**src/rtl/usb_pkg.sv**
```systemverilog
// Shared USB line/packet definitions: line states, receiver FSM states, PID classes
// and CRC polynomials/seeds/residues. Intended for both the RX deserialiser and the TX serialiser.
package usb_pkg;

    typedef enum logic [1:0] {
        LINE_J   = 2'd0,
        LINE_K   = 2'd1,
        LINE_SE0 = 2'd2,
        LINE_SE1 = 2'd3
    } line_t;

    typedef enum logic [2:0] {
        ST_IDLE = 3'd0,
        ST_SYNC = 3'd1,
        ST_DATA = 3'd2,
        ST_EOP  = 3'd3,
        ST_ERR  = 3'd4
    } rx_state_t;

    localparam logic [1:0] PID_CLASS_SPECIAL   = 2'b00;
    localparam logic [1:0] PID_CLASS_TOKEN     = 2'b01;
    localparam logic [1:0] PID_CLASS_HANDSHAKE = 2'b10;
    localparam logic [1:0] PID_CLASS_DATA      = 2'b11;

    localparam int          CRC5_W       = 5;
    localparam logic [4:0]  CRC5_POLY    = 5'h05;
    localparam logic [4:0]  CRC5_INIT    = 5'h1F;
    localparam logic [4:0]  CRC5_RESIDUE = 5'b01100;

    localparam int          CRC16_W       = 16;
    localparam logic [15:0] CRC16_POLY    = 16'h8005;
    localparam logic [15:0] CRC16_INIT    = 16'hFFFF;
    localparam logic [15:0] CRC16_RESIDUE = 16'h800D;

    // J/K polarity swaps between full and low speed; SE0/SE1 are speed independent.
    function automatic line_t decode_line(input logic dp, input logic dm, input logic low_speed);
        line_t l;
        case ({dp, dm})
            2'b00:   l = LINE_SE0;
            2'b11:   l = LINE_SE1;
            2'b10:   l = low_speed ? LINE_K : LINE_J;
            default: l = low_speed ? LINE_J : LINE_K;
        endcase
        return l;
    endfunction

    function automatic logic pid_check_ok(input logic [7:0] pid);
        return pid[7:4] == ~pid[3:0];
    endfunction

endpackage

```
**src/rtl/usb_crc_serial.sv**
```systemverilog
// Bit-serial CRC register (MSB-feedback form). Fed LSB-first with the received field
// including the transmitted CRC, the register ends at the polynomial's fixed residue.
module usb_crc_serial #(
    parameter int           W    = 5,
    parameter logic [W-1:0] POLY = '0,
    parameter logic [W-1:0] INIT = '1
) (
    input  logic         clk,
    input  logic         rst_n,
    input  logic         clr,
    input  logic         en,
    input  logic         din,
    output logic [W-1:0] crc
);

    logic [W-1:0] crc_reg;
    logic [W-1:0] crc_next;
    logic         fb;

    assign fb          = din ^ crc_reg[W-1];
    assign crc_next[0] = fb & POLY[0];

    for (genvar gi = 1; gi < W; gi++) begin : g_tap
        assign crc_next[gi] = crc_reg[gi-1] ^ (fb & POLY[gi]);
    end

    always_ff @(posedge clk or negedge rst_n) begin
        if (!rst_n) begin
            crc_reg <= INIT;
        end else if (clr) begin
            crc_reg <= INIT;
        end else if (en) begin
            crc_reg <= crc_next;
        end
    end

    assign crc = crc_reg;

endmodule

```
**src/rtl/usb_rx_deser.sv**
```systemverilog
// USB receive deserialiser: line-state decode, NRZI, SYNC/EOP detection, bit unstuffing,
// byte assembly and CRC5/CRC16 residue check at end of packet.
module usb_rx_deser
    import usb_pkg::*;
#(
    parameter bit LOW_SPEED      = 1'b0,
    parameter int SYNC_MIN_ZEROS = 3
) (
    input  logic       clk,
    input  logic       rst_n,
    input  logic       bit_en,
    input  logic       dp_i,
    input  logic       dm_i,
    output logic       rx_active,
    output logic [7:0] rx_data,
    output logic       rx_valid,
    output logic       rx_eop,
    output logic       rx_crc_ok,
    output logic       rx_err
);

    localparam logic [3:0] SYNC_MIN = 4'(SYNC_MIN_ZEROS);

    rx_state_t   state_reg, state_next;
    line_t       prev_reg, prev_next;
    logic [3:0]  zero_cnt_reg, zero_cnt_next;
    logic [2:0]  ones_cnt_reg, ones_cnt_next;
    logic [2:0]  bit_cnt_reg, bit_cnt_next;
    logic [7:0]  byte_cnt_reg, byte_cnt_next;
    logic [6:0]  shift_reg, shift_next;
    logic [7:0]  pid_reg, pid_next;
    logic [1:0]  se0_cnt_reg, se0_cnt_next;
    logic        align_err_reg, align_err_next;

    logic        rx_active_reg, rx_active_next;
    logic [7:0]  rx_data_reg, rx_data_next;
    logic        rx_valid_reg, rx_valid_next;
    logic        rx_eop_reg, rx_eop_next;
    logic        rx_crc_ok_reg, rx_crc_ok_next;
    logic        rx_err_reg, rx_err_next;

    logic        crc_clr, crc_en;
    logic [4:0]  crc5;
    logic [15:0] crc16;

    line_t       line;
    logic        is_jk, nrzi_bit, stuff_slot;
    logic        class_ok, crc_ok_calc;

    assign line       = decode_line(dp_i, dm_i, LOW_SPEED);
    assign is_jk      = (line == LINE_J) || (line == LINE_K);
    assign nrzi_bit   = (line == prev_reg);
    assign stuff_slot = (ones_cnt_reg == 3'd6);

    always_comb begin
        class_ok = 1'b0;
        case (pid_reg[1:0])
            PID_CLASS_TOKEN, PID_CLASS_SPECIAL:
                class_ok = (crc5 == CRC5_RESIDUE) && (byte_cnt_reg == 8'd3);
            PID_CLASS_DATA:
                class_ok = (crc16 == CRC16_RESIDUE) && (byte_cnt_reg >= 8'd3);
            default:
                class_ok = (byte_cnt_reg == 8'd1);
        endcase
        crc_ok_calc = (byte_cnt_reg != 8'd0) && pid_check_ok(pid_reg) && class_ok;
    end

    // State register
    always_ff @(posedge clk or negedge rst_n) begin
        if (!rst_n) begin
            state_reg <= ST_IDLE;
        end else begin
            state_reg <= state_next;
        end
    end

    // Next-state logic
    always_comb begin
        state_next = state_reg;
        if (bit_en) begin
            case (state_reg)
                ST_IDLE: begin
                    if (line == LINE_K) state_next = ST_SYNC;
                end
                ST_SYNC: begin
                    if (!is_jk)        state_next = ST_ERR;
                    else if (nrzi_bit) state_next = (zero_cnt_reg >= SYNC_MIN) ? ST_DATA : ST_ERR;
                end
                ST_DATA: begin
                    if (line == LINE_SE1)            state_next = ST_ERR;
                    else if (line == LINE_SE0)       state_next = ST_EOP;
                    else if (stuff_slot && nrzi_bit) state_next = ST_ERR;
                end
                ST_EOP: begin
                    if (line == LINE_J)                                state_next = ST_IDLE;
                    else if (line != LINE_SE0 || se0_cnt_reg == 2'd2) state_next = ST_ERR;
                end
                ST_ERR: begin
                    if (line == LINE_J) state_next = ST_IDLE;
                end
                default: state_next = ST_IDLE;
            endcase
        end
    end

    // Output / datapath logic
    always_comb begin
        prev_next      = prev_reg;
        zero_cnt_next  = zero_cnt_reg;
        ones_cnt_next  = ones_cnt_reg;
        bit_cnt_next   = bit_cnt_reg;
        byte_cnt_next  = byte_cnt_reg;
        shift_next     = shift_reg;
        pid_next       = pid_reg;
        se0_cnt_next   = se0_cnt_reg;
        align_err_next = align_err_reg;
        rx_active_next = rx_active_reg;
        rx_data_next   = rx_data_reg;
        rx_valid_next  = 1'b0;
        rx_eop_next    = 1'b0;
        rx_crc_ok_next = 1'b0;
        rx_err_next    = 1'b0;
        crc_clr        = 1'b0;
        crc_en         = 1'b0;

        if (bit_en) begin
            if (is_jk) prev_next = line;

            // Only the transition into ERR pulses, so each bad packet reports once.
            if (state_next == ST_ERR && state_reg != ST_ERR) begin
                rx_err_next    = 1'b1;
                rx_active_next = 1'b0;
            end

            case (state_reg)
                ST_IDLE: begin
                    if (line == LINE_K) zero_cnt_next = 4'd1;
                end
                ST_SYNC: begin
                    if (is_jk && !nrzi_bit && zero_cnt_reg != 4'hF)
                        zero_cnt_next = zero_cnt_reg + 4'd1;
                    if (state_next == ST_DATA) begin
                        rx_active_next = 1'b1;
                        ones_cnt_next  = 3'd1;
                        bit_cnt_next   = 3'd0;
                        byte_cnt_next  = 8'd0;
                        crc_clr        = 1'b1;
                    end
                end
                ST_DATA: begin
                    if (line == LINE_SE0) begin
                        se0_cnt_next   = 2'd1;
                        align_err_next = (bit_cnt_reg != 3'd0);
                    end else if (is_jk && stuff_slot) begin
                        ones_cnt_next = 3'd0;
                    end else if (is_jk) begin
                        ones_cnt_next = nrzi_bit ? ones_cnt_reg + 3'd1 : 3'd0;
                        shift_next    = {nrzi_bit, shift_reg[6:1]};
                        bit_cnt_next  = bit_cnt_reg + 3'd1;
                        crc_en        = (byte_cnt_reg != 8'd0);
                        if (bit_cnt_reg == 3'd7) begin
                            rx_data_next  = {nrzi_bit, shift_reg};
                            rx_valid_next = 1'b1;
                            if (byte_cnt_reg == 8'd0)  pid_next      = {nrzi_bit, shift_reg};
                            if (byte_cnt_reg != 8'hFF) byte_cnt_next = byte_cnt_reg + 8'd1;
                        end
                    end
                end
                ST_EOP: begin
                    if (line == LINE_SE0 && se0_cnt_reg != 2'd2) begin
                        se0_cnt_next = se0_cnt_reg + 2'd1;
                    end else if (line == LINE_J) begin
                        rx_eop_next    = 1'b1;
                        rx_crc_ok_next = crc_ok_calc;
                        rx_err_next    = align_err_reg;
                        rx_active_next = 1'b0;
                    end
                end
                default: ;
            endcase
        end
    end

    always_ff @(posedge clk or negedge rst_n) begin
        if (!rst_n) begin
            prev_reg      <= LINE_J;
            zero_cnt_reg  <= '0;
            ones_cnt_reg  <= '0;
            bit_cnt_reg   <= '0;
            byte_cnt_reg  <= '0;
            shift_reg     <= '0;
            pid_reg       <= '0;
            se0_cnt_reg   <= '0;
            align_err_reg <= 1'b0;
            rx_active_reg <= 1'b0;
            rx_data_reg   <= '0;
            rx_valid_reg  <= 1'b0;
            rx_eop_reg    <= 1'b0;
            rx_crc_ok_reg <= 1'b0;
            rx_err_reg    <= 1'b0;
        end else begin
            prev_reg      <= prev_next;
            zero_cnt_reg  <= zero_cnt_next;
            ones_cnt_reg  <= ones_cnt_next;
            bit_cnt_reg   <= bit_cnt_next;
            byte_cnt_reg  <= byte_cnt_next;
            shift_reg     <= shift_next;
            pid_reg       <= pid_next;
            se0_cnt_reg   <= se0_cnt_next;
            align_err_reg <= align_err_next;
            rx_active_reg <= rx_active_next;
            rx_data_reg   <= rx_data_next;
            rx_valid_reg  <= rx_valid_next;
            rx_eop_reg    <= rx_eop_next;
            rx_crc_ok_reg <= rx_crc_ok_next;
            rx_err_reg    <= rx_err_next;
        end
    end

    usb_crc_serial #(.W(CRC5_W), .POLY(CRC5_POLY), .INIT(CRC5_INIT)) u_crc5 (
        .clk   (clk),
        .rst_n (rst_n),
        .clr   (crc_clr),
        .en    (crc_en),
        .din   (nrzi_bit),
        .crc   (crc5)
    );

    usb_crc_serial #(.W(CRC16_W), .POLY(CRC16_POLY), .INIT(CRC16_INIT)) u_crc16 (
        .clk   (clk),
        .rst_n (rst_n),
        .clr   (crc_clr),
        .en    (crc_en),
        .din   (nrzi_bit),
        .crc   (crc16)
    );

    assign rx_active = rx_active_reg;
    assign rx_data   = rx_data_reg;
    assign rx_valid  = rx_valid_reg;
    assign rx_eop    = rx_eop_reg;
    assign rx_crc_ok = rx_crc_ok_reg;
    assign rx_err    = rx_err_reg;

endmodule
```
**config.mk**
```make
export PLATFORM = ihp-sg13g2
export DESIGN_NAME = usb_rx_deser
export DESIGN_NICKNAME = d
export VERILOG_FILES = /design/src/rtl/usb_pkg.sv /design/src/rtl/usb_crc_serial.sv /design/src/rtl/usb_rx_deser.sv
export SDC_FILE = /design/constraint.sdc
export NUM_CORES = 1
export LEC_CHECK = 0
export BUFFER_PORTS_ARGS = -buffer_cell sg13g2_buf_2
export CAP_MARGIN = 10
export CORE_ASPECT_RATIO = 1.1
export CORE_MARGIN = 20
export CORE_UTILIZATION = 63
export CTS_BUF_LIST = sg13g2_buf_16
export DETAILED_ROUTE_END_ITERATION = 12
export HOLD_SLACK_MARGIN = 0.08
export PLACE_DENSITY_LB_ADDON = 0.05
export SLEW_MARGIN = 20
export SYNTH_ARGS = -nofsm -noshare
export SYNTH_HDL_FRONTEND = slang
export SYNTH_HIERARCHICAL = 1
export SYNTH_SLANG_ARGS = --single-unit
```
**constraint.sdc**
```tcl
create_clock -name clk -period 3.6 [get_ports clk]
set_clock_uncertainty 0.15 [all_clocks]
set_input_delay 0.18 -clock clk [delete_from_list [all_inputs] [get_ports clk]]
set_output_delay 0.18 -clock clk [all_outputs]
set_load 0.1 [all_outputs]
```
# Word-level counts from Yosys, hierarchy flattened
# Index checks and enable logic that the tools add are counted.
dict set report op_classes {
  add_sub_neg 5
  multipliers 0
  div_mod_pow 0
  order_cmp 2
  eq_ne 38
  shifts 0
  n_mux 74
  n_bitwise 8
  reduce_logical 35
}
# op n
set op_table {}
lappend op_table {{2-to-1 mux 3 bit} 20}
lappend op_table {{2-to-1 mux 8 bit} 6}
lappend op_table {{2-to-1 mux 16 bit} 2}
lappend op_table {{2-to-1 mux 1 bit} 31}
lappend op_table {{inequality test 2 bit, second input constant} 12}
lappend op_table {{equality test 16 bit, second input constant} 1}
lappend op_table {{one-hot mux 8 bit (2 select lines)} 1}
lappend op_table {{one-hot mux 3 bit (5 select lines)} 1}
lappend op_table {{equality test 2 bit, second input constant} 6}
lappend op_table {{equality test 3 bit, second input constant} 4}
lappend op_table {{one-hot mux 3 bit (2 select lines)} 2}
lappend op_table {{AND reduction 6 bit} 2}
lappend op_table {{logical AND 1 bit} 10}
lappend op_table {{2-to-1 mux 5 bit} 2}
lappend op_table {{AND reduction 5 bit} 2}
lappend op_table {{equality test 3 x 2 -> 1 bit, second input constant} 3}
lappend op_table {{adder 8 x 1 -> 8 bit, second input constant} 1}
lappend op_table {{equality test 8 x 1 -> 1 bit, second input constant} 1}
lappend op_table {{equality test 8 x 2 -> 1 bit, second input constant} 1}
lappend op_table {{greater-or-equal comparator 8 x 2 -> 1 bit, second input constant} 1}
lappend op_table {{logical NOT 8 bit} 1}
lappend op_table {{2-to-1 mux 4 bit} 2}
lappend op_table {{inequality test 8 bit, second input constant} 1}
lappend op_table {{one-hot mux 4 bit (2 select lines)} 1}
lappend op_table {{other kinds (31)} 48}
dict set report totals {
  reg_bits 75
  latch_bits 0
  mem_bits_rw 0
  romBits 0
  output_inout_bits 13
  memories 0
}

# Logic depth before layout (Yosys ltp)
# Gate-level depths: netlist of run 1.
dict set report logic_depth {
  word_depth 16
  mapped_depth 11
  ltp_nobuf 8
}

# By module
# Netlist of run 1, hierarchy kept.
# module instances cells_per_inst area_each_um2
set modules_own_cells {}
lappend modules_own_cells {usb_rx_deser 1 299 5092.7}
lappend modules_own_cells {{usb_crc_serial at u_crc16} 1 88 1398.9}
lappend modules_own_cells {{usb_crc_serial at u_crc5} 1 27 446.3}

# Least setup slack after synthesis of run 1
# No wires, ideal clock.
dict set report synth_timing {
  kind {input port to flip-flop}
  from {input dp_i}
  to {register u_crc16.crc_reg[0] (netlist: u_crc16/crc[0])}
  arrival_ns 1.328
  path_slack_ns 2.004
  cell_stages 10
  n_path_buf 4
  cell_sequence {buf_4 -> xor2_1 -> mux2_2 -> nor3_1 -> o21ai_1 -> buf_4 -> inv_1 -> buf_2 -> buf_4 -> nor2_1}
}
dict set report synth_between {
  elab_chain_len 14
  word_cells_on_any_way 38
  cone_classes {eq/ne: 8; mux: 22; bitwise: 1; reduce/logical: 7}
}
# item line_no
set synth_rtl {}
lappend synth_rtl {{start, declared} usb_rx_deser.sv:12} ;# input logic dp_i,
lappend synth_rtl {{equality test 2 bit or logical NOT 2 bit (tied branches)} usb_pkg.sv:38} ;# case ({dp, dm})
lappend synth_rtl {{one-hot mux 2 bit (3 select lines) *} usb_pkg.sv:38}
lappend synth_rtl {{equality test 2 bit} usb_rx_deser.sv:52} ;# assign nrzi_bit = (line == prev_reg);
lappend synth_rtl {{logical AND 1 bit} usb_rx_deser.sv:92} ;# else if (stuff_slot && nrzi_bit) state_next = ST_ERR;
lappend synth_rtl {{2-to-1 mux 3 bit} usb_rx_deser.sv:92}
lappend synth_rtl {{2-to-1 mux 3 bit} usb_rx_deser.sv:91} ;# else if (line == LINE_SE0) state_next = ST_EOP;
lappend synth_rtl {{2-to-1 mux 3 bit} usb_rx_deser.sv:90} ;# if (line == LINE_SE1) state_next = ST_ERR;
lappend synth_rtl {{one-hot mux 3 bit (5 select lines) *} usb_rx_deser.sv:81} ;# case (state_reg)
lappend synth_rtl {{2-to-1 mux 3 bit *} usb_rx_deser.sv:80} ;# if (bit_en) begin
lappend synth_rtl {{equality test 3 x 2 -> 1 bit *} usb_rx_deser.sv:142} ;# if (state_next == ST_DATA) begin
lappend synth_rtl {{2-to-1 mux 1 bit *} usb_rx_deser.sv:142}
lappend synth_rtl {{2-to-1 mux 1 bit *} usb_rx_deser.sv:135} ;# case (state_reg)
lappend synth_rtl {{2-to-1 mux 1 bit *} usb_rx_deser.sv:126} ;# if (bit_en) begin
lappend synth_rtl {{via crc_clr} usb_rx_deser.sv:42} ;# logic crc_clr, crc_en;
lappend synth_rtl {{2-to-1 mux 16 bit or nonzero test 2 bit (tied branches)} --}
lappend synth_rtl {{end signal, assigned} usb_crc_serial.sv:33} ;# crc_reg <= crc_next;
lappend synth_rtl {{end, declared} usb_crc_serial.sv:16} ;# logic [W-1:0] crc_reg;
# The timed path passes the listed nets; every way through them passes the cells marked *. The select of a mux whose other input is x is not followed.
# A chain may end at the register's enable or synchronous reset.

# Final worst setup path of run 1
dict set report layout_timing {
  from {input dm_i}
  to {register u_crc5.crc_reg[0] (netlist: u_crc5/crc[0])}
}
dict set report layout_between {
  word_cells_on_any_way 38
  cone_classes {eq/ne: 8; mux: 22; bitwise: 1; reduce/logical: 7}
}
# item line_no
set layout_lines {}
lappend layout_lines {{start, declared} usb_rx_deser.sv:13} ;# input logic dm_i,
lappend layout_lines {{equality test 2 bit or logical NOT 2 bit (tied branches)} usb_pkg.sv:38}
lappend layout_lines {{one-hot mux 2 bit (3 select lines) *} usb_pkg.sv:38}
lappend layout_lines {{equality test 2 x 1 -> 1 bit or logical NOT 2 bit (tied branches)} usb_rx_deser.sv:51} ;# assign is_jk = (line == LINE_J) || (line == LINE_K);
lappend layout_lines {{logical OR 1 bit} usb_rx_deser.sv:51}
lappend layout_lines {{2-to-1 mux 1 bit or logical AND 1 bit (tied branches)} {usb_rx_deser.sv:156, usb_rx_deser.sv:154}}
lappend layout_lines {{2-to-1 mux 1 bit} usb_rx_deser.sv:154} ;# end else if (is_jk && stuff_slot) begin
lappend layout_lines {{2-to-1 mux 1 bit *} usb_rx_deser.sv:151} ;# if (line == LINE_SE0) begin
lappend layout_lines {{2-to-1 mux 1 bit *} usb_rx_deser.sv:135}
lappend layout_lines {{2-to-1 mux 1 bit *} usb_rx_deser.sv:126}
lappend layout_lines {{via crc_en} usb_rx_deser.sv:42}
lappend layout_lines {{nonzero test 2 bit (no line) *} --}
lappend layout_lines {{end signal, assigned} usb_crc_serial.sv:33}
lappend layout_lines {{end, declared} usb_crc_serial.sv:16}
# Marks and branches as above.

==> reports/metrics.yaml, run 1 <==
core_area_sq_mm: 0.0106
ys_seq_elements: 75
fp.dieW_um: 140
synth_nets: 419
start_kind: "primary input"
p_leak_nw: 220
io_pins: 18
htreeDepth: 4
taps: 0
netlist.area_leader.share: 0.530
tightest_slew_ps: 355
cts_resized: 0
drv_fanout: 1
crit_slowest_cell: "dlygate4sd3_1"
cts_root_buffer: "buf_16"
cts_tree: "built"
rrSetupSlack_ps: 1720
comb_power_share: 0.129
finalMaxSlewViolations: 0
largest_reg_flops: 16
grtUsageTotal: 0.0770
outcome: "finished with violations"
start_util: 0.657
synth_area_per_cell_sq_um: 16.8
rsz0062_at_grt: "no"
dieArea_sq_mm: 0.0210
grt_pass1_vias: 2953
min_period_ps: 2210
layout_common_cells: "dfrbpq_1 (75), inv_1 (54), a21oi_1 (35)"
antenna_found_initial: 0
crit_top_cell: "buf_1"
p_per_area_mw_per_mm2: 352
holdWs_ps: 142
maxSlewHeadroom: 0.859
io_buffer_count: 17
antenna_cells: 0
p_clk_frac: 0.343
cts.sinks: 75
tns_ps: 0
insertion_delay_ps: 220
grt_max_degree: 17
grt_pass1_wl_um: 18200
gp_congestion: 0.480
post-synth-top-area-cell: "dfrbpq_1"
wl_um: 10900
internal-power_mw: 2.21
p_seq_frac: 0.527
post-place-ws_ps: 1590
fin_crit_sh: 0.614
first_pass_iters: 4
synth_cell_types: 32
yosysWarnings: 5
switching_share: 0.210
vias: 3079
first_iter_violations: 173
hpwl_um: 7770
setup_violations: 0
timing.fmax_mhz: 452
cp_max_fo: 8
yosys-top-cells-area: "dfrbpq_1 (53%), mux2_1 (6.3%), a21oi_1 (4.6%)"
layout_commonest_cell: "dfrbpq_1"
hp-class: "flip-flop to flip-flop"
cts_setup_buffers: 0
hold_viol: 0
endpoint_kind: "flip-flop"
path_cells: "dlygate4sd3_1 -> buf_2 -> xor2_1 -> and4_1 -> and2_1 -> and2_1 -> buf_1 -> buf_1 -> buf_1 -> mux2_2 -> nor2_2"
worst-path-buf-inv: 5
syn_area_sq_mm: 0.00694
detail-route-antenna-nets: 0
criticalPathCategory: "primary input to flip-flop"
drv_cap: 0
routed_via_density: 6.57
cts_max_path_buffers: 2
cts_made_buffers: 17
final_nets: 471
wl_per_cell_um: 23.2
violations: "max-fanout violations"
vdd_drop_max_uv: 2920
worstPathArrival_ps: 2150
clkTransAtPathRegs_ps: 20
gr-total-overflow: 0
fp-row-count: 28
synth_seq_area_share: 0.530
critPathTopFamily: "buffers and inverters"
netlist_instances: 414
remaining_drc_errors: 0
drive_above_1_share: 0.0853
area_delta_synth_final_pct: 14.6
cp_slowest_stage_delay_ps: 340
p_sw_mw: 0.589
finalPower_mw: 2.80
required_ps: 3540
fin_ws_ps: 1390
die_y_um: 150
-- Yosys cell counts, drive strengths merged --
cell type / instances
and3: 3
nand2: 34
inv: 49
xor2: 6
and4: 3
or3: 1
nand2b: 24
nand3: 16
nand3b: 3
nor4: 10
or2: 5
xnor2: 5
buf: 16
mux2: 26
a22oi: 9
nor2b: 5
nand4: 9
and2: 11
nor3: 7
a21oi: 35
o21ai: 31
a21o: 1
a221oi: 4
nor2: 26
dfrbpq: 75
-- routing by layer --
metal / global-route usage / up-vias / routed length, um
Metal1: - / 1568 / -
Metal2: 0.209 / 1426 / 5900
Metal3: 0.112 / 85 / 4520
Metal4: 0 / 0 / 435
Metal5: 0 / - / 0
-- stage by stage --
stage	cell area [sq um]	utilization	cells
after floorplan	6940	-	414
after global placement	7120	0.674	445
after detailed placement	7120	0.674	445
after CTS	7950	0.753	469
after global routing	7950	0.753	469
final	7950	0.753	469
-- logic make-up (layout without fill, tap and decap cells) --
family,Yosys count,count (layout),share of synthesized area
AOI/OAI and AO/OA,80,80,0.111
muxes,26,26,0.0685
buffers and inverters,65,120,0.0654
xor gates and xnor gates,11,11,0.0230
DFF,75,75,0.530
and+or+nand+nor,157,157,0.203
-- tightest hold or removal path, delay by kind of cell, from the launching register on --
| kind | cells | cell delay, ps |
|---|---|---|
| simple gates | 1 | 40 |
| flops | 1 | 170 |
| compound gates | 1 | 40 |
-- cell type report --
type,count,area [sq um]
clock inverter,5,27.2
fill,435,2610
multi-input combinational,274,2810
sequential,75,3670
inverter,49,267
timing repair buffer,49,405
clock buffer,17,771
-- power groups by stage --
stage                     combinational [mW]  sequential [mW]  clock (mW)
after floorplan                        0.256             1.48           0
after global placement                 0.343             1.48           0
after detailed placement               0.354             1.48           0
after CTS                              0.362             1.48       0.965
after global routing                   0.403             1.49        1.00
final                                  0.362             1.48       0.960
-- final timing paths --
kind / endpoint / start / cells past startpoint
hold reg to reg: rx_data[7]$_DFFE_PN0P_ / rx_data[7]$_DFFE_PN0P_ / 2
hold / removal: rx_data[7]$_DFFE_PN0P_ / rx_data[7]$_DFFE_PN0P_ / 2
min in group asynchronous: zero_cnt_reg[2]$_DFFE_PN0P_ / rst_n / 2
setup / recovery: u_crc5/crc[0]$_DFFE_PN1P_ / dm_i / 11
max in group asynchronous: byte_cnt_reg[2]$_DFFE_PN0P_ / rst_n / 6
setup reg to reg: u_crc5/crc[0]$_DFFE_PN1P_ / state_reg[1]$_DFF_PN0_ / 9
-- what timing repair did --
action,4_1_cts,5_1_grt
endpoints found under the hold margin,2,0
endpoints found under the setup margin,0,0
hold buffers,2,0
(Power assumes the default switching activity.)
==> inputs of run 2 (changes only) <==
- CORE_UTILIZATION: 63 -> 55
- clock period: 3.6 -> 1.8 ns (I/O delays scaled with it)
==> run 2 against run 1 <==
The flow still finishes with violations (max-fanout violations); clock-buffer cell count unchanged; sequential power up 99%; critical path depth down 3; core utilization down 7.9 points; cell count up 3.4%; combinational power up 110%; sequential share of layout area down 1.1 points; clock power up 99%; register-to-register slack worse by 1600 ps; critical endpoint is now prev_reg[0]$_DFFE_PN0P_; via count down 1.1%; power up 100%.
==> reports/metrics.yaml, run 2 (synthesis gave the netlist of run 1 again) <==
area_delta_synth_final_pct: 17.4
cts_root_buffer: "buf_16"
seq_area_sq_mm: 0.00367  # unchanged
drv_fanout: 1  # unchanged
wl_per_cell_um: 23.5  # +1.5%
rsz0062_at_grt: "no"
rr_endpoint: "u_crc5/crc[1]$_DFFE_PN1P_"
placed_cells: 458  # +2.9%
cts.sinks: 75  # unchanged
hold_start: "dm_i"
fp-row-count: 30  # +7.1%
io_pins: 18  # unchanged
layout_common_cells: "dfrbpq_1 (75), inv_1 (54), buf_1 (38)"
cts_tree: "built"
setup_violations: 0  # unchanged
nFillCells: 587  # +35%
hpwl_um: 8260  # +6.3%
insertion_delay_ps: 210  # about the same
fin_util: 0.674  # -0.0786
gp_congestion: 0.469  # -2.3%
placed_cell_area_sq_mm: 0.00726  # +1.9%
wl_metal2_um: 6400  # +8.5%
first_pass_iters: 4  # unchanged
required_ps: 1740  # -1800 ps
vdd_drop_max_uv: 8090  # +180%
remaining_drc_errors: 0  # unchanged
taps: 0  # unchanged
gr-total-overflow: 0  # unchanged
fin_crit_sh: 0.935
r2r-start: "state_reg[1]$_DFF_PN0_"
dieArea_sq_mm: 0.0232  # +10%
detail-route-antenna-nets: 0  # unchanged
grt_pass1_wl_um: 18600  # +2.0%
grt_pass1_vias: 3034  # +2.7%
p_per_area_mw_per_mm2: 689  # +96%
timing.fmax_mhz: 594
rrSetupSlack_ps: 160  # -1560 ps
tightest_slew_ps: 351  # -3.32 ps
htreeDepth: 4  # unchanged
die_y_um: 158  # +5.2%
min_period_ps: 1680
wl_metal4_um: 263  # -40%
antenna_cells: 0  # unchanged
multiInputGateArea_sq_mm: 0.00282  # +0.39%
whs_endpoint: "shift_reg[6]$_DFFE_PN0P_"
hold_viol: 0  # unchanged
grtUsageTotal: 0.0714  # -0.00563
final_area_sq_mm: 0.00815  # +2.4%
fp.dieW_um: 147  # +5.0%
routed_via_density: 6.28  # -4.3%
holdPathStages: 4  # +2
maxSlewHeadroom: 0.860  # +0.00132
start_kind: "primary input"
worstPathArrival_ps: 1620  # -530 ps
layout_commonest_cell: "dfrbpq_1"
hp-class: "primary input to flip-flop"
outcome: "finished with violations"
p_leak_nw: 300  # +36%
drive_above_1_share: 0.0969  # +0.0116
clkTransAtPathRegs_ps: 20  # about the same
first_iter_violations: 174  # +0.58%
rr_worst_depth: 8  # -1
tns_ps: 0  # unchanged
finalPower_mw: 5.61  # +100%
antenna_found_initial: 0  # unchanged
criticalPathCategory: "primary input to flip-flop"
cts_max_path_buffers: 2  # unchanged
startpoint: "bit_en"
finalMaxSlewViolations: 0  # unchanged
final_cells: 485  # +3.4%
io_buffer_count: 17  # unchanged
cts_made_buffers: 17  # unchanged
final_nets: 487  # +3.4%
wl_um: 11400  # +5.0%
vias: 3046  # -1.1%
drv_cap: 0  # unchanged
endpoint_kind: "flip-flop"
wl_metal3_um: 4730  # +4.6%
start_util: 0.574  # -0.0824
grt_max_degree: 17  # unchanged
core_area_sq_mm: 0.0121  # +14%
largest_reg_flops: 16  # unchanged
cp_max_fo: 8  # unchanged
violations: "max-fanout violations"
run 2: where the power goes:
group	switching, mW	total (mW)	internal, mW
logic	0.419	0.747	0.328
registers	0.209	2.95	2.75
clock network	0.544	1.91	1.37
run 2: final cells by class:
type,instances,area share
clock inverter,5,0.00334
sequential,75,0.451
inverter,49,0.0327
clock buffer,17,0.0947
multi-input combinational,274,0.346
timing repair buffer,65,0.0719
run 2: layer usage:
metal / track usage / vias to the layer above / part of all wire
Metal5: 0 / - / 0.00061
Metal4: 0 / 4 / 0.023
Metal3: 0.104 / 59 / 0.41
Metal2: 0.194 / 1380 / 0.56
Metal1: - / 1603 / -
run 2: how the worst max path moves through the flow:
stage	endpoint	slack, ps
finish	prev_reg[0]$_DFFE_PN0P_	120
global route	u_crc5/crc[1]$_DFFE_PN1P_	30
CTS	u_crc16/crc[13]$_DFFE_PN1P_	120
detailed placement	u_crc16/crc[10]$_DFFE_PN1P_	140
global placement	byte_cnt_reg[2]$_DFFE_PN0P_	180
floorplan	u_crc16/crc[0]$_DFFE_PN1P_	260
run 2: through the flow:
step           hold slack, ps  setup WS (ps)
2_1_floorplan            37.0            262
3_3_place_gp              125            183
3_5_place_dp              127            138
4_1_cts                   106            120
5_1_grt                   141           32.1
6_report                  125            117
run 2: worst max-delay path: stages:
cell	delay (ps)
dlygate4sd3_1	350
buf_2	90
buf_1	160
nand2_1	80
a21oi_1	70
dlygate4sd3_1	370
nor2_1	30
dlygate4sd3_1	370
run 2: timing repair:
action	in CTS	in global routing
hold endpoints to repair	11	0
hold buffers	5	0
endpoints found under the setup margin	0	8
setup buffers	0	0
resized for setup	0	2
==> inputs of run 3 (changes only) <==
- SYNTH_HIERARCHICAL: 1 -> not set
==> run 3 against run 2 <==
The run still ends with max-fanout violations unresolved; synthesized cell count fell by 3.1%; largest cell class unchanged; cell count fell by 4.3%; sequential share of layout area rose by 0.85 points; clock-buffer cell count did not move; worst setup slack improved by 6.1 ps; critical path type unchanged; maximum frequency rose by 0.36%; via count fell by 0.66%.
==> reports/metrics.yaml, run 3 <==
synth_seq_area_share: 0.533  # +0.00389
synth.most_common_cell: "dfrbpq_1"
cp_max_fo: 8  # unchanged
finalMaxSlewViolations: 0  # unchanged
netlist.area_leader.share: 0.533  # +0.00389
clkTransAtPathRegs_ps: 20  # about the same
vias: 3026  # -0.66%
final_nets: 466  # -4.3%
grt_pass1_vias: 3082  # +1.6%
required_ps: 1730  # about the same
gr-total-overflow: 0  # unchanged
post-synth-top-area-cell: "dfrbpq_1"
fin_util: 0.665  # -0.00947
area_delta_synth_final_pct: 16.1
endpoint: "u_crc16.crc[8]$_DFFE_PN1P_"
crit_slowest_cell: "dlygate4sd3_1"
violations: "max-fanout violations"
synth_cell_types: 33  # +3.1%
dieArea_sq_mm: 0.0231  # -0.54%
cts_tree: "built"
remaining_drc_errors: 0  # unchanged
start_kind: "primary input"
grt_pass1_wl_um: 18300  # -1.8%
outcome: "finished with violations"
synth_common_cells: "dfrbpq_1 (75), nand2_1 (61), o21ai_1 (40), a21oi_1 (36), nor2_1 (23)"
min_period_ps: 1680  # -6.06 ps
rr_worst_depth: 7  # -1
hp-class: "flip-flop to flip-flop"
cts_max_path_buffers: 2  # unchanged
io_buffer_count: 17  # unchanged
core_area_sq_mm: 0.0120  # -0.45%
vdd_drop_max_uv: 11100  # +37%
timing.fmax_mhz: 596  # +0.36%
routed_via_density: 6.52  # +3.8%
rrSetupSlack_ps: 160  # about the same
maxUsedRoutingLayer: "Metal5"
tns_ps: 0  # unchanged
worst-path-buf-inv: 3  # -2
ys_seq_elements: 75  # unchanged
layout_common_cells: "dfrbpq_1 (75), nand2_1 (61), o21ai_1 (40)"
rr_endpoint: "u_crc16.crc[10]$_DFFE_PN1P_"
grt_max_degree: 17  # unchanged
wl_per_cell_um: 23.7  # +0.79%
synth_area_per_cell_sq_um: 17.2  # +2.5%
wl_um: 11000  # -3.6%
hpwl_um: 8290  # +0.44%
drv_cap: 0  # unchanged
htreeDepth: 4  # unchanged
seq_area_sq_mm: 0.00367  # unchanged
cp_slowest_stage_delay_ps: 350  # -20 ps
startpoint: "bit_en"
detail-route-antenna-nets: 0  # unchanged
first_pass_iters: 4  # unchanged
rsz0062_at_grt: "no"
die_y_um: 157  # -0.28%
largest_reg_flops: 16  # unchanged
hold_viol: 0  # unchanged
wl_metal4_um: 172  # -35%
wl_metal3_um: 4740  # +0.15%
yosysWarnings: 1  # -4
tightest_slew_ps: 276  # -75.7 ps
criticalPathCategory: "primary input to flip-flop"
cts.sinks: 75  # unchanged
fp.dieW_um: 147  # -0.27%
placed_cells: 439  # -4.1%
worstPathArrival_ps: 1610  # about the same
cts_root_buffer: "buf_16"
first_iter_violations: 161  # -7.5%
multiInputGateArea_sq_mm: 0.00296  # +5.1%
taps: 0  # unchanged
drive_above_1_share: 0.0970  # about the same
antenna_found_initial: 0  # unchanged
r2r-start: "prev_reg[1]$_DFFE_PN0P_"
start_util: 0.573  # -0.00163
p_leak_nw: 304  # +1.4%
endpoint_kind: "flip-flop"
grtUsageTotal: 0.0694  # -0.00199
p_per_area_mw_per_mm2: 570  # -17%
syn_area_sq_mm: 0.00689  # -0.73%
drv_fanout: 1  # unchanged
fin_crit_sh: 0.932  # -0.00337
maxSlewHeadroom: 0.890  # +0.0302
layout_commonest_cell: "dfrbpq_1"
final_cells: 464  # -4.3%
netlist_instances: 401  # -3.1%
yosys-top-cells-area: "dfrbpq_1 (53%), nand2_1 (6.4%), mux2_1 (5.3%)"
fp-row-count: 30  # unchanged
synth_ff_type: "dfrbpq_1"
io_pins: 18  # unchanged
gp_congestion: 0.468  # about the same
critPathTopFamily: "simple AND/OR/NAND/NOR gates"
cp.depth: 8  # unchanged
antenna_cells: 0  # unchanged
cts_setup_buffers: 0  # unchanged
synth_nets: 406  # -3.1%
nFillCells: 577  # -1.7%
wl_metal2_um: 6080  # -5.1%
setup_violations: 0  # unchanged
path_cells: "dlygate4sd3_1 -> buf_2 -> nor2b_1 -> nand4_1 -> nor2_1 -> buf_1 -> nand2_1 -> a21oi_1"
insertion_delay_ps: 210  # about the same
cts_made_buffers: 17  # unchanged
[run 3: layout make-up]
class | instances | area share
Multi-Input combinational cell | 296 | 0.371
Clock inverter | 5 | 0.00340
Inverter | 12 | 0.00885
Sequential cell | 75 | 0.459
Clock buffer | 17 | 0.0964
Timing Repair Buffer | 59 | 0.0610
[run 3: cell families after synthesis]
logic type | count (synthesis) | synth area share
compound gates | 82 | 0.111
xor+xnor | 13 | 0.0274
buf+inv | 30 | 0.0361
flops | 75 | 0.533
mux | 25 | 0.0672
simple gates | 176 | 0.225
[run 3: what timing repair did]
action,in CTS,in global routing
endpoints found under the hold margin,6,0
hold buffers,3,0
gates resized for setup,0,0
[run 3: worst min path at each step]
stage	cells past startpoint	startpoint	endpoint	slack (ps)
floorplan	0	rst_n	align_err_reg$_DFFE_PN0P_	40
global placement	2	rx_data[7]$_DFFE_PN0P_	rx_data[7]$_DFFE_PN0P_	120
detailed placement	2	zero_cnt_reg[3]$_DFFE_PN0P_	zero_cnt_reg[3]$_DFFE_PN0P_	140
CTS	2	zero_cnt_reg[3]$_DFFE_PN0P_	zero_cnt_reg[3]$_DFFE_PN0P_	140
global route	2	u_crc16.crc[12]$_DFFE_PN1P_	u_crc16.crc[13]$_DFFE_PN1P_	170
finish	2	zero_cnt_reg[3]$_DFFE_PN0P_	zero_cnt_reg[3]$_DFFE_PN0P_	140
[run 3: worst register-to-register path, delay by kind of cell, from the launching register on]
family	cells	stage delay (ps)
simple gates	1	160
buf+inv	3	540
mux	1	210
xor+xnor	1	170
flops	1	220
compound gates	1	70
[run 3: where the power goes]
group          total (mW)  switching, mW  internal, mW
Clock                1.91          0.540          1.37
Sequential           2.38         0.0427          2.33
Combinational       0.274          0.171         0.103
Total                4.56          0.753          3.81
[run 3: through the flow]
step                area, sq um  hold WS (ps)  setup WS [ps]  power (mW)
global placement           7150           125            221        2.66
finish                     8000           142            123        4.56
CTS                        8000           144            169        4.59
detailed placement         7150           138            156        2.66
floorplan                  6890          37.0            237        2.58
global route               8000           174           17.5        4.67
[run 3: per-layer routing]
| layer | GRT usage | vias up |
|---|---|---|
| Metal2 | 0.184 | 1403 |
| Metal3 | 0.104 | 52 |
| Metal5 | 0 | - |
| Metal1 | - | 1569 |
| Metal4 | 0 | 2 |
